**config.mk**
```make
export PLATFORM = ihp-sg13g2
export DESIGN_NAME = fetch_unit
export DESIGN_NICKNAME = d
export VERILOG_FILES = /design/src/rtl/fetch_unit.sv
export SDC_FILE = /design/constraint.sdc
export NUM_CORES = 1
export LEC_CHECK = 0
export CORE_UTILIZATION = 35
export DETAILED_ROUTE_END_ITERATION = 6
export DONT_BUFFER_PORTS = 1
export PLACE_DENSITY_LB_ADDON = 0.05
export SLEW_MARGIN = 20
export SYNTH_ARGS = -nofsm -noshare
export SYNTH_HDL_FRONTEND = slang
export SYNTH_SLANG_ARGS = --single-unit
```
**constraint.sdc**
```tcl
create_clock -name clock -period 4.3 [get_ports clock]
set_input_delay 0.645 -clock clock [delete_from_list [all_inputs] [get_ports clock]]
set_output_delay 0.645 -clock clock [all_outputs]
set_load 0.01 [all_outputs]
```
**src/rtl/fetch_unit.sv**
```systemverilog
// fetch_unit: issues sequential instruction fetches and buffers in-order responses for a consumer.
// Defining FETCH_UNIT_PERF_EN adds the perf_fetched / perf_flushed counters.
//
// state | meaning
// IDLE  | first cycle after reset release, nothing issued
// FETCH | issuing requests while credit allows, responses fill the buffer
// FLUSH | redirected; dropping responses that belong to the abandoned path

module fetch_unit #(
    parameter int              XLEN       = 64,
    parameter logic [XLEN-1:0] RESET_PC   = '0,
    parameter int              FIFO_DEPTH = 4
) (
    input  logic            clock,
    input  logic            reset_n,
    output logic            imem_req_valid,
    input  logic            imem_req_ready,
    output logic [XLEN-1:0] imem_req_addr,
    input  logic            imem_rsp_valid,
    input  logic [31:0]     imem_rsp_data,
    input  logic            redirect_valid,
    input  logic [XLEN-1:0] redirect_pc,
    output logic            out_valid,
    input  logic            out_ready,
    output logic [XLEN-1:0] out_pc,
    output logic [31:0]     out_instr
`ifdef FETCH_UNIT_PERF_EN
    ,
    output logic [31:0]     perf_fetched,
    output logic [31:0]     perf_flushed
`endif
);

    localparam int              PW      = $clog2(FIFO_DEPTH);
    localparam int              CW      = PW + 1;
    localparam logic [XLEN-1:0] ALIGN   = {{(XLEN-2){1'b1}}, 2'b00};
    localparam logic [XLEN-1:0] PC_STEP = XLEN'(4);
    localparam logic [CW:0]     DEPTH_W = (CW+1)'(FIFO_DEPTH);

    typedef enum logic [1:0] {IDLE, FETCH, FLUSH} state_t;

    state_t          state, state_nxt;
    logic [XLEN-1:0] fetch_pc, rsp_pc, redirect_tgt;
    logic [CW-1:0]   outstanding, discard, discard_nxt, redirect_discard, fifo_count;
    logic [PW-1:0]   wr_ptr, rd_ptr;
    logic [XLEN-1:0] pc_mem    [FIFO_DEPTH];
    logic [31:0]     instr_mem [FIFO_DEPTH];
    logic            req_fire, pop_fire, do_push, do_redirect, credit_ok;

    assign redirect_tgt     = redirect_pc & ALIGN;
    assign redirect_discard = outstanding - CW'(imem_rsp_valid);
    assign credit_ok        = ({1'b0, outstanding} + {1'b0, fifo_count}) < DEPTH_W;
    assign req_fire         = imem_req_valid & imem_req_ready;
    assign imem_req_addr    = fetch_pc & ALIGN;
    assign out_valid        = (fifo_count != '0);
    assign pop_fire         = out_valid & out_ready;
    assign out_pc           = pc_mem[rd_ptr];
    assign out_instr        = instr_mem[rd_ptr];

    always_ff @(posedge clock or negedge reset_n) begin
        if (!reset_n) begin
            state   <= IDLE;
            discard <= '0;
        end else begin
            state   <= state_nxt;
            discard <= discard_nxt;
        end
    end

    always_comb begin
        state_nxt      = state;
        discard_nxt    = discard;
        imem_req_valid = 1'b0;
        do_push        = 1'b0;
        do_redirect    = 1'b0;
        unique case (state)
            IDLE: state_nxt = FETCH;
            FETCH: begin
                if (redirect_valid) begin
                    do_redirect = 1'b1;
                end else begin
                    imem_req_valid = credit_ok;
                    do_push        = imem_rsp_valid;
                end
            end
            FLUSH: begin
                if (redirect_valid) begin
                    do_redirect = 1'b1;
                end else if (imem_rsp_valid) begin
                    discard_nxt = discard - CW'(1);
                    if (discard_nxt == '0)
                        state_nxt = FETCH;
                end
            end
            default: state_nxt = IDLE;
        endcase
        // A response landing with the redirect belongs to the old path, so it is not waited for.
        if (do_redirect) begin
            discard_nxt = redirect_discard;
            state_nxt   = (redirect_discard != '0) ? FLUSH : FETCH;
        end
    end

    always_ff @(posedge clock or negedge reset_n) begin
        if (!reset_n) begin
            fetch_pc    <= RESET_PC & ALIGN;
            rsp_pc      <= RESET_PC & ALIGN;
            outstanding <= '0;
            fifo_count  <= '0;
            wr_ptr      <= '0;
            rd_ptr      <= '0;
            for (int i = 0; i < FIFO_DEPTH; i++) begin
                pc_mem[i]    <= '0;
                instr_mem[i] <= '0;
            end
        end else begin
            outstanding <= outstanding + CW'(req_fire) - CW'(imem_rsp_valid);
            if (do_redirect) begin
                fetch_pc   <= redirect_tgt;
                rsp_pc     <= redirect_tgt;
                wr_ptr     <= '0;
                rd_ptr     <= '0;
                fifo_count <= '0;
            end else begin
                if (req_fire)
                    fetch_pc <= fetch_pc + PC_STEP;
                if (do_push) begin
                    pc_mem[wr_ptr]    <= rsp_pc;
                    instr_mem[wr_ptr] <= imem_rsp_data;
                    wr_ptr            <= wr_ptr + PW'(1);
                    rsp_pc            <= rsp_pc + PC_STEP;
                end
                if (pop_fire)
                    rd_ptr <= rd_ptr + PW'(1);
                fifo_count <= fifo_count + CW'(do_push) - CW'(pop_fire);
            end
        end
    end

`ifdef FETCH_UNIT_PERF_EN
    logic [31:0] flush_cleared;
    logic        flush_drop;

    // An entry popped in the redirect cycle was delivered, so it is not counted as flushed.
    assign flush_cleared = do_redirect ? (32'(fifo_count) - 32'(pop_fire)) : 32'd0;
    assign flush_drop    = (state == FLUSH) & imem_rsp_valid;

    always_ff @(posedge clock or negedge reset_n) begin
        if (!reset_n) begin
            perf_fetched <= '0;
            perf_flushed <= '0;
        end else begin
            perf_fetched <= perf_fetched + 32'(do_push);
            perf_flushed <= perf_flushed + flush_cleared + 32'(flush_drop);
        end
    end
`endif

endmodule

```
# Word level (Yosys, flattened, before mapping)
# Index checks and enable logic that the tools add are counted.
dict set report word_totals {
  regBits 527
  in_bits 102
  output_inout_bits 162
  wordCells 94
}
dict set report classes {
  add_sub_neg 11
  n_lt_le_gt_ge 4
  eq_ne 7
  muxes 37
  bitwise 5
  reduce_logical 14
}
# op count
set op_table {}
lappend op_table {{2-to-1 mux 64 bit} 7}
lappend op_table {{bitwise mux 256 bit} 1}
lappend op_table {{adder 64 x 3 -> 64 bit, second input constant} 2}
lappend op_table {{binary-select mux 64 bit (select 2 bit)} 1}
lappend op_table {{bitwise mux 128 bit} 1}
lappend op_table {{demux 64 bit (select 2 bit)} 1}
lappend op_table {{2-to-1 mux 32 bit} 3}
lappend op_table {{binary-select mux 32 bit (select 2 bit)} 1}
lappend op_table {{demux 32 bit (select 2 bit)} 1}
lappend op_table {{2-to-1 mux 2 bit} 9}
lappend op_table {{2-to-1 mux 3 bit} 5}
lappend op_table {{nonzero test 2 bit} 5}
lappend op_table {{inequality test 3 bit, second input constant} 3}
lappend op_table {{subtractor 3 x 1 -> 3 bit} 3}
lappend op_table {{adder 3 x 1 -> 3 bit} 2}
lappend op_table {{greater-or-equal comparator 3 bit, second input constant} 2}
lappend op_table {{2-to-1 mux 1 bit} 6}
lappend op_table {{inverter 2 -> 3 bit} 2}
lappend op_table {{case mux 2 bit (3 select lines)} 1}
lappend op_table {{nonzero test 3 bit} 2}
lappend op_table {{adder 2 x 1 -> 2 bit, second input constant} 2}
lappend op_table {{adder 3 x 3 -> 4 bit} 1}
lappend op_table {{< comparator 4 x 3 -> 1 bit, second input constant} 1}
lappend op_table {{AND reduction 4 bit} 1}
lappend op_table {{other kinds (14)} 15}

# Logic depth before layout (Yosys ltp)
# Gate-level depths: netlist of run 1.
dict set report depth {
  ltp_word 7
  depth_mapped 11
  depth_no_buf 6
}

# Worst setup path after synthesis of run 1
# Ideal clock, no wire load.
dict set report synth_path {
  kind {input to register}
  startpoint {input port imem_rsp_valid}
  endpoint {register pc_mem[185] (netlist name)}
  setup_ns 0.122
  arrival_time_ns 1.716
  required_time_ns 4.178
  setup_slack_ns 2.462
  stages 11
  n_path_buf 7
  path_cell_list {buf_2 > nand3b_1 > buf_2 > or2_1 > buf_1 > buf_4 > nor3_1 > buf_2 > buf_8 > buf_4 > mux2_1}
}
dict set report synth_between {
  elab_chain_len 3
}
# item line
set synth_rtl {}
lappend synth_rtl {{start, declared} 19} ;# input logic imem_rsp_valid,
lappend synth_rtl {{2-to-1 mux 1 bit} 79} ;# if (redirect_valid) begin
lappend synth_rtl {{2-to-1 mux 1 bit} 76} ;# unique case (state)
lappend synth_rtl {{AND reduction 2 bit (no line)} n/a}
lappend synth_rtl {{end signal, assigned by index} 128} ;# pc_mem[wr_ptr] <= rsp_pc;
lappend synth_rtl {{end, declared} 46} ;# logic [XLEN-1:0] pc_mem [FIFO_DEPTH];
# No other way between the ends.
# A chain may end at the register's enable or synchronous reset.

# Worst setup path after layout of run 1
dict set report layout_path {
  startpoint {register rd_ptr[0]}
  endpoint {output port out_pc[53]}
}
dict set report layout_between {
  elab_chain_len 4
}
# item line
set layout_rtl {}
lappend layout_rtl {{start, declared} 45} ;# logic [PW-1:0] wr_ptr, rd_ptr;
lappend layout_rtl {{start signal, assigned} 134} ;# rd_ptr <= rd_ptr + PW'(1);
lappend layout_rtl {{inverter 2 -> 3 bit (not written as such)} 57} ;# assign out_pc = pc_mem[rd_ptr];
lappend layout_rtl {{binary-select mux 64 bit (select 2 bit)} 57}
lappend layout_rtl {{2-to-1 mux 64 bit (not written as such) (2 in a row)} 57}
lappend layout_rtl {{end, declared} 25} ;# output logic [XLEN-1:0] out_pc,
# No other way between the ends. The select of a mux whose other input is x is not followed.

==> results_tabular.tex, run 1 <==
\begin{tabular}{lr}
\hline
Metric & Value \\
\hline
\multicolumn{2}{l}{\textbf{STA}} \\
\quad Sum of negative setup slack & 0 ps \\
\quad Tightest hold margin & around 310 ps \\
\quad Final cycle utilization of the critical path & 0.597 \\
\quad Setup Viol. Count Final & 0 \\
\quad Final WS setup & between 1500 and 2000 ps \\
\quad Pins over their fanout limit & 3 \\
\quad Final Skew & between 20 and 25 ps \\
\quad Max frequency & between 0.3 and 0.4 GHz \\
\quad Number of slew-limit violations in the final report & 0 \\
\quad Final number of hold-violating endpoints & 0 \\
\quad Transition time at the pin with the least slew margin & about 1200 ps \\
\quad Final min period & 2560 ps \\
\quad Setup repair after global routing missed its margin & no \\
\quad Worst slew margin relative to its limit & 0.506 \\
\multicolumn{2}{l}{\textbf{Floorplan}} \\
\quad Number of tapcells & 0 \\
\quad Starting utilization of the core area & 0.354 \\
\quad Num rows & 94 \\
\quad CORE AREA & 127,000 um2 \\
\quad Die area & between 150,000 and 200,000 um2 \\
\quad Ports placed on the boundary & approximately 260 \\
\quad Horizontal die dimension & 394 um \\
\quad DIE HEIGHT & 394 um \\
\multicolumn{2}{l}{\textbf{Worst setup path}} \\
\quad CP Class & reg -> out \\
\quad Highest fanout seen on the critical path & 7 \\
\quad Cell repeated most along the worst path & buf\_1 \\
\quad CP max stage cell & buf\_1 \\
\quad Endpoint type of the worst setup path & output pin \\
\quad Category of the worst setup path launch point & flip-flop \\
\quad CP cell instances & buf\_1 -> buf\_2 -> buf\_1 -> mux4\_1 \\
\quad Arr. time, crit path & approximately 1900 ps \\
\quad Endpoint required time on the critical path & 3650 ps \\
\quad Biggest cell delay along the critical path & $\sim$350 ps \\
\multicolumn{2}{l}{\textbf{Synthesis}} \\
\quad Share of the synthesized area in the top cell type & 0.559 \\
\quad Most used standard cells in the synthesized netlist & dfrbpq\_1, mux2\_1, buf\_1 \\
\quad Mean instance size in the synthesized netlist & 23.7 um2 \\
\quad Count of distinct cell types in the synthesized netlist & 35 \\
\quad Yosys warning count & 1 \\
\quad Cell type contributing the most total cell area after synthesis & dfrbpq\_1 \\
\quad Share of synthesized area occupied by flip-flops and latches & 0.559 \\
\quad Most numerous cell in the Yosys netlist & dfrbpq\_1 \\
\quad Area of the mapped netlist & between 40,000 and 50,000 um2 \\
\quad Cell types occupying the most area after synthesis & dfrbpq\_1, mux2\_1, mux4\_1 \\
\quad Most frequently used flop master after synthesis & dfrbpq\_1 \\
\quad Count of mapped cells out of synthesis & 1,907 \\
\quad Yosys reg bits & 515 \\
\multicolumn{2}{l}{\textbf{Detailed routing}} \\
\quad Vias & between 10,000 and 15,000 \\
\quad Drt drc & 0 \\
\quad Detailed-routing wirelength on Metal2 & about 50,000 um \\
\quad Wire length on Metal4 & 720 um \\
\quad Wire length on Metal3 & between 40,000 and 50,000 um \\
\quad Routed Wire Length & 98,900 um \\
\quad First drt pass iteration count & 5 \\
\quad Post-route ant nets & 0 \\
\quad Via/cell ratio & roughly 7.4 \\
\quad Iter 0 DRT Violations & approximately 570 \\
\quad DR WL/cell & approximately 51 um \\
\multicolumn{2}{l}{\textbf{Pwr}} \\
\quad Power density over the cells & 402 nW/um2 \\
\quad IR Drop Worst-Case VDD & approximately 3.9 mV \\
\quad Total leakage power & between 5000 and 6000 nW \\
\quad Power Total & 19.5 mW \\
\multicolumn{2}{l}{\textbf{CTS}} \\
\quad Clock buffer count from CTS & 82 \\
\quad Clock tree buffer depth & 3 \\
\quad Post-cts sizing count & 0 \\
\quad Maximum level of the CTS H-tree & 4 \\
\quad Post-CTS Setup Repair Bufs & 0 \\
\quad Number of buffers inserted by hold repair at cts & 0 \\
\quad Worst skew pair latency & between 300 and 400 ps \\
\quad CTS Root Cell & buf\_16 \\
\quad Num Clock Sinks & between 500 and 600 \\
\quad Clock transition time at the flip-flop clock pins of the worst setup and hold paths & 30 ps \\
\quad CTS tree & done \\
\multicolumn{2}{l}{\textbf{Global route}} \\
\quad Vias in the first global route & $\sim$16,000 \\
\quad Largest net degree at the start of global routing & between 500 and 600 \\
\quad Total global routing track utilization & 0.0821 \\
\quad Congestion Overflow GR & 0 \\
\quad Initial antenna violation count & 0 \\
\quad Wire length of the first global-routing pass & about 140,000 um \\
\multicolumn{2}{l}{\textbf{Placed design}} \\
\quad HPWL reported at the end of detailed placement & slightly above 70,000 um \\
\quad Placement Setup Slack & 1540 ps \\
\quad Number of buffers inserted by port buffering & 0 \\
\quad Cell count after placement & 1,851 \\
\quad Final Wtd Congestion & around 0.5 \\
\multicolumn{2}{l}{\textbf{Hold path}} \\
\quad Kind of path behind the tightest hold check & reg -> reg \\
\multicolumn{2}{l}{\textbf{Final layout}} \\
\quad Antenna diode instance count & 0 \\
\quad Syn-to-layout area delta & 7.46\% \\
\quad Final cell count without fillers & about 2,000 \\
\quad Fraction of final layout cells sized beyond drive strength 1 & 0.0625 \\
\quad Post-layout net count & between 2,000 and 2,500 \\
\multicolumn{2}{l}{\textbf{Outcome}} \\
\quad Status & finished with violations \\
\quad Violations in the final reports & fanout limit \\
\multicolumn{2}{l}{\textbf{Job}} \\
\quad MaxCap Viol Count & 0 \\
\hline
\end{tabular}
==> per-stage QoR <==
step / area (um2) / util
after CTS: 48400 / 0.380
after global placement: 44000 / 0.345
final: 48500 / 0.381
after global routing: 48500 / 0.381
after floorplan: 45100 / -
after detailed placement: 44000 / 0.345
==> registers in the layout (all words and copies together), names as in the netlist, 3 cells and up <==
register	count
discard	3
pc_mem	248
instr_mem	128
fifo_count	3
outstanding	3
rsp_pc	62
fetch_pc	62
==> final cells by class <==
cell class	instances	area, um2
Clock buffer	98	4450
Fill cell	7500	78900
Inverter	29	158
Multi-Input combinational cell	1128	17300
Sequential cell	515	25200
Tie cell	4	29.0
Timing Repair Buffer	177	1330
==> cells by family after synthesis <==
logic type      Yosys count  share of synthesized area
compound gates          168                     0.0356
xor+xnor                114                     0.0367
buf+inv                 263                     0.0574
flops                   515                      0.559
mux                     474                      0.232
other cells               1                   0.000161
simple gates            372                     0.0787
==> per-layer routing <==
metal | part of all wire | up-vias | global-route usage
Metal1 | - | 7371 | -
Metal5 | 0.000091 | - | 0
Metal2 | 0.51 | 7043 | 0.187
Metal3 | 0.49 | 97 | 0.145
Metal4 | 0.0073 | 2 | 0
==> critical path: cells and delay by family, from the launching register on <==
family / cells / cell delay, ps
buffers and inverters: 3 / 890
flip-flops: 1 / 330
multiplexers: 1 / 350
==> placed cells by master (no fill, tap or decap), types with 7 or more instances in the layout <==
cell      Yosys  routed
a22oi_1      16      16
dfrbpq_1    515     515
and2_1       15      15
and3_1        9       9
nor3_1       29      29
inv_1        29      29
and4_1       12      12
nand3_1      49      49
xnor2_1      76      76
nand2_1      69      69
o21ai_1      54      54
nor4_1       36      36
or2_1         7       7
xor2_1       38      38
nor2_1       75      75
nand3b_1      7       7
buf_2        78       8
buf_16        1      98
mux4_1       94      94
a21oi_1      84      84
a21o_1       12      12
buf_1        96     167
mux2_1      380     380
nor4_2       12      12
nand4_1      38      38
==> path summary, 6_finish.rpt <==
| path | start | to | slack, ps | cells after the start |
|---|---|---|---|---|
| max in group asynchronous | reset_n | pc_mem[54]$_DFFE_PN0P_ | 2020 | 2 |
| worst min-delay path | discard[1]$_DFFE_PN0P_ | discard[1]$_DFFE_PN0P_ | 310 | 2 |
| min in group asynchronous | reset_n | pc_mem[139]$_DFFE_PN0P_ | 1020 | 1 |
| worst min register to register | discard[1]$_DFFE_PN0P_ | discard[1]$_DFFE_PN0P_ | 310 | 2 |
| worst max register to register | fetch_pc[19]$_DFFE_PN0P_ | fetch_pc[52]$_DFFE_PN0P_ | 1820 | 8 |
| worst max-delay path | rd_ptr[0]$_DFFE_PN0P_ | out_pc[53] | 1740 | 4 |
==> power by group <==
group	internal (mW)	switching [mW]
Clock	3.30	1.59
Sequential	9.43	1.25
Combinational	2.13	1.80
Power figures use the tool's default switching activity.
==> run 2: changes to the inputs <==
--- a/config.mk
+++ b/config.mk
@@ -5,6 +5,7 @@
 export SDC_FILE = /design/constraint.sdc
 export NUM_CORES = 1
 export LEC_CHECK = 0
+export ABC_AREA = 1
 export CORE_UTILIZATION = 35
 export DETAILED_ROUTE_END_ITERATION = 6
 export DONT_BUFFER_PORTS = 1
==> constraint.sdc (replaced) <==
create_clock -name clock -period 2.7 [get_ports clock]
set_input_delay 0.405 -clock clock [delete_from_list [all_inputs] [get_ports clock]]
set_output_delay 0.405 -clock clock [all_outputs]
set_load 0.01 [all_outputs]
==> run 2 against run 1 <==
Compared with the run above:
- die area increased by 0.76%
- synthesized cell count increased by 55%
- setup slack worse by 1900 ps
- wire length grew 15%
- synthesized area rose by 0.84%
- cell count grew 78%
- sequential cell count unchanged
- the flow finishes with violations (fanout limit, setup timing)
- combinational power increased by 120%
- critical path depth is 21 higher
- largest cell class unchanged
- non-clock buffer count rose by 460
- count of clock-buffer cells in the layout is the same
==> results_tabular.tex, run 2 <==
\begin{tabular}{lr}
\hline
Metric & Value \\
\hline
\multicolumn{2}{l}{\textbf{Global route}} \\
\quad Largest net degree at the start of global routing & slightly above 60 \\
\quad Congestion Overflow GR & 0 \\
\quad Vias in the first global route & approximately 23,000 \\
\quad Total global routing track utilization & 0.0930 \\
\quad Initial antenna violation count & 0 \\
\quad Wire length of the first global-routing pass & 169,000 um \\
\multicolumn{2}{l}{\textbf{Floorplan}} \\
\quad CORE AREA & $\sim$130,000 um2 \\
\quad Die area & roughly 160,000 um2 \\
\quad Ports placed on the boundary & roughly 260 \\
\quad Number of tapcells & 0 \\
\quad Starting utilization of the core area & 0.352 \\
\quad DIE HEIGHT & about 400 um \\
\quad Horizontal die dimension & just under 400 um \\
\quad Num rows & between 90 and 100 \\
\multicolumn{2}{l}{\textbf{Worst setup path}} \\
\quad CP Class & reg -> reg \\
\quad Reg-to-reg setup timing slack & -120 ps \\
\quad Cell repeated most along the worst path & nor2\_2 \\
\quad Biggest cell delay along the critical path & 190 ps \\
\quad CP max stage cell & nor4\_2 \\
\quad Category of the worst setup path launch point & flip-flop \\
\quad Highest fanout seen on the critical path & 4 \\
\quad Arr. time, crit path & approximately 3000 ps \\
\quad Endpoint type of the worst setup path & flip-flop \\
\quad Endpoint required time on the critical path & around 3000 ps \\
\quad Cell count of the worst reg-to-reg path & 25 \\
\quad Destination of the worst register-to-register timing path & rsp\_pc[43]\$\_DFFE\_PN0P\_ \\
\quad Startpoint of the lowest-slack register-to-register path & rsp\_pc[3]\$\_DFFE\_PN0P\_ \\
\multicolumn{2}{l}{\textbf{Placed design}} \\
\quad Number of buffers inserted by port buffering & 0 \\
\quad Cell count after placement & $\sim$3,200 \\
\quad HPWL reported at the end of detailed placement & approximately 87,000 um \\
\quad Final Wtd Congestion & approximately 0.52 \\
\quad Placed standard-cell area & roughly 48,000 um2 \\
\multicolumn{2}{l}{\textbf{Job}} \\
\quad MaxCap Viol Count & 0 \\
\multicolumn{2}{l}{\textbf{Final layout}} \\
\quad Most frequent standard cell in the layout excluding fill and tap cells & nand2\_1 \\
\quad Top library cells by usage in the layout, fill and taps aside & nand2\_1, buf\_1, dfrbpq\_1, o21ai\_1, a21oi\_1 \\
\quad Final standard cell utilization of the core & 0.417 \\
\quad Syn-to-layout area delta & 18.4\% \\
\quad Antenna diode instance count & 0 \\
\quad Post-layout net count & 3,563 \\
\quad Fraction of final layout cells sized beyond drive strength 1 & 0.0843 \\
\quad Final cell count without fillers & about 3,500 \\
\quad Largest Register & pc\_mem \\
\quad Post-layout instance area & between 50,000 and 60,000 um2 \\
\quad Number of flip-flops in the largest register & around 250 \\
\quad Leading registers by flop count & pc\_mem (248), instr\_mem (128) \\
\multicolumn{2}{l}{\textbf{Pwr}} \\
\quad IR Drop Worst-Case VDD & 10.9 mV \\
\quad Total leakage power & 5010 nW \\
\quad Power Total & 32.8 mW \\
\quad Power density over the cells & 609 nW/um2 \\
\multicolumn{2}{l}{\textbf{Synthesis}} \\
\quad Count of distinct cell types in the synthesized netlist & 32 \\
\quad Count of mapped cells out of synthesis & between 2,000 and 3,000 \\
\quad Cell types occupying the most area after synthesis & dfrbpq\_1, nand2\_1, o21ai\_1 \\
\quad Yosys warning count & 1 \\
\quad Cell type contributing the most total cell area after synthesis & dfrbpq\_1 \\
\quad Share of synthesized area occupied by flip-flops and latches & 0.555 \\
\quad Most frequently used flop master after synthesis & dfrbpq\_1 \\
\quad Mean instance size in the synthesized netlist & roughly 15 um2 \\
\quad Share of the synthesized area in the top cell type & 0.555 \\
\quad Area of the mapped netlist & roughly 45,000 um2 \\
\quad Most numerous cell in the Yosys netlist & nand2\_1 \\
\quad Yosys reg bits & a little over 500 \\
\quad Most used standard cells in the synthesized netlist & nand2\_1, dfrbpq\_1, o21ai\_1 \\
\multicolumn{2}{l}{\textbf{STA}} \\
\quad Final Skew & about 29 ps \\
\quad Transition time at the pin with the least slew margin & $\sim$460 ps \\
\quad Pins over their fanout limit & 1 \\
\quad Final number of hold-violating endpoints & 0 \\
\quad Max frequency & $\sim$0.35 GHz \\
\quad Final cycle utilization of the critical path & 1.05 \\
\quad Number of slew-limit violations in the final report & 0 \\
\quad Worst slew margin relative to its limit & 0.817 \\
\quad Setup Viol. Count Final & 10 \\
\quad Setup repair after global routing missed its margin & yes \\
\quad Final min period & between 2000 and 3000 ps \\
\quad Final WS setup & -124 ps \\
\multicolumn{2}{l}{\textbf{CTS}} \\
\quad CTS Root Cell & buf\_16 \\
\quad Clock transition time at the flip-flop clock pins of the worst setup and hold paths & around 20 ps \\
\quad Worst skew pair latency & roughly 360 ps \\
\quad Clock tree buffer depth & 3 \\
\quad Number of buffers inserted by hold repair at cts & 0 \\
\quad Clock buffer count from CTS & a little over 80 \\
\quad Num Clock Sinks & a little over 500 \\
\quad Maximum level of the CTS H-tree & 4 \\
\quad CTS tree & done \\
\multicolumn{2}{l}{\textbf{Outcome}} \\
\quad Status & finished with violations \\
\quad Violations in the final reports & fanout limit, setup timing \\
\multicolumn{2}{l}{\textbf{Detailed routing}} \\
\quad Wire length on Metal4 & 1950 um \\
\quad Iter 0 DRT Violations & about 1,000 \\
\quad DR WL/cell & approximately 33 um \\
\quad First drt pass iteration count & 4 \\
\quad Via/cell ratio & around 6.4 \\
\quad Detailed-routing wirelength on Metal2 & about 56,000 um \\
\quad Routed Wire Length & around 110,000 um \\
\quad Wire length on Metal3 & around 56,000 um \\
\quad Drt drc & 0 \\
\quad Vias & roughly 22,000 \\
\quad Post-route ant nets & 0 \\
\multicolumn{2}{l}{\textbf{Hold path}} \\
\quad Kind of path behind the tightest hold check & in -> async \\
\hline
\end{tabular}
==> run 2: cell count changes after synthesis, sizes merged, moves of 60 or more <==
cell	change
a21oi	+215
a22oi	+183
nand3	+69
mux2	-380
inv	+193
o21ai	+376
mux4	-94
nand2	+668
xnor2	-60
==> run 2: layer usage <==
| metal | track usage | vias up | share of wire |
|---|---|---|---|
| Metal5 | 0 | - | 0 |
| Metal4 | 0.000885 | 0 | 0.017 |
| Metal2 | 0.206 | 10400 | 0.49 |
| Metal3 | 0.168 | 285 | 0.50 |
| Metal1 | - | 11400 | - |
==> run 2: kinds of logic (layout without fill, tap and decap cells) <==
family                    count (synthesis)  after routing  synth area share
xor gates and xnor gates                 20             20           0.00638
buffers and inverters                   446            957            0.0635
AOI/OAI and AO/OA                       932            932             0.194
other                                     1              4          0.000160
and+or+nand+nor                        1047           1047             0.181
DFF                                     515            515             0.555
==> run 2: per-stage QoR <==
stage                     TNS [ps]  setup slack [ps]  hold WS (ps)
final                         -559              -124           185
after global routing         -8070              -311          80.9
after CTS                    -56.3             -42.6           119
after detailed placement      -422              -122           281
after global placement       -36.7             -14.5           278
after floorplan                  0               109           268
==> run 2: worst max-delay path by stage <==
stage                             from                        to  slack (ps)  cells after the start
2_1_floorplan  fetch_pc[3]$_DFFE_PN0P_  fetch_pc[61]$_DFFE_PN0P_         110                     24
3_3_place_gp     rsp_pc[4]$_DFFE_PN0P_    rsp_pc[60]$_DFFE_PN0P_         -10                     22
3_5_place_dp     rsp_pc[4]$_DFFE_PN0P_    rsp_pc[60]$_DFFE_PN0P_        -120                     22
4_1_cts          rsp_pc[4]$_DFFE_PN0P_     rsp_pc[9]$_DFFE_PN0P_         -40                     38
5_1_grt          rsp_pc[2]$_DFFE_PN0P_    rsp_pc[37]$_DFFE_PN0P_        -310                     24
6_report         rsp_pc[3]$_DFFE_PN0P_    rsp_pc[43]$_DFFE_PN0P_        -120                     25
==> run 2: cell type report <==
class / instances / area [um2]
fill: 8027 / 75400
tie: 4 / 29.0
inverter: 222 / 1260
timing repair buffer: 637 / 5360
clock buffer: 98 / 4450
multi-input combinational: 1999 / 17500
sequential: 515 / 25200
==> run 2: what timing repair did <==
action	4_1_cts	5_1_grt
setup endpoints to repair	10	54
gates cloned	0	0
pin swaps	4	26
setup buffers	64	88
resized for setup	5	68
endpoints found under the hold margin	0	0
==> run 2: where the power goes <==
part           total (mW)  internal, mW  switching (mW)
combinational        8.83          3.23            5.60
sequential           16.2          14.8            1.35
clock                7.79          5.26            2.52
==> run 2: critical path, delay by kind of cell, from the launching register on <==
family                 cells  cell delay (ps)
buffers and inverters      2              210
and+or+nand+nor           22             2220
AOI/OAI and AO/OA          1               80
DFF                        1              180
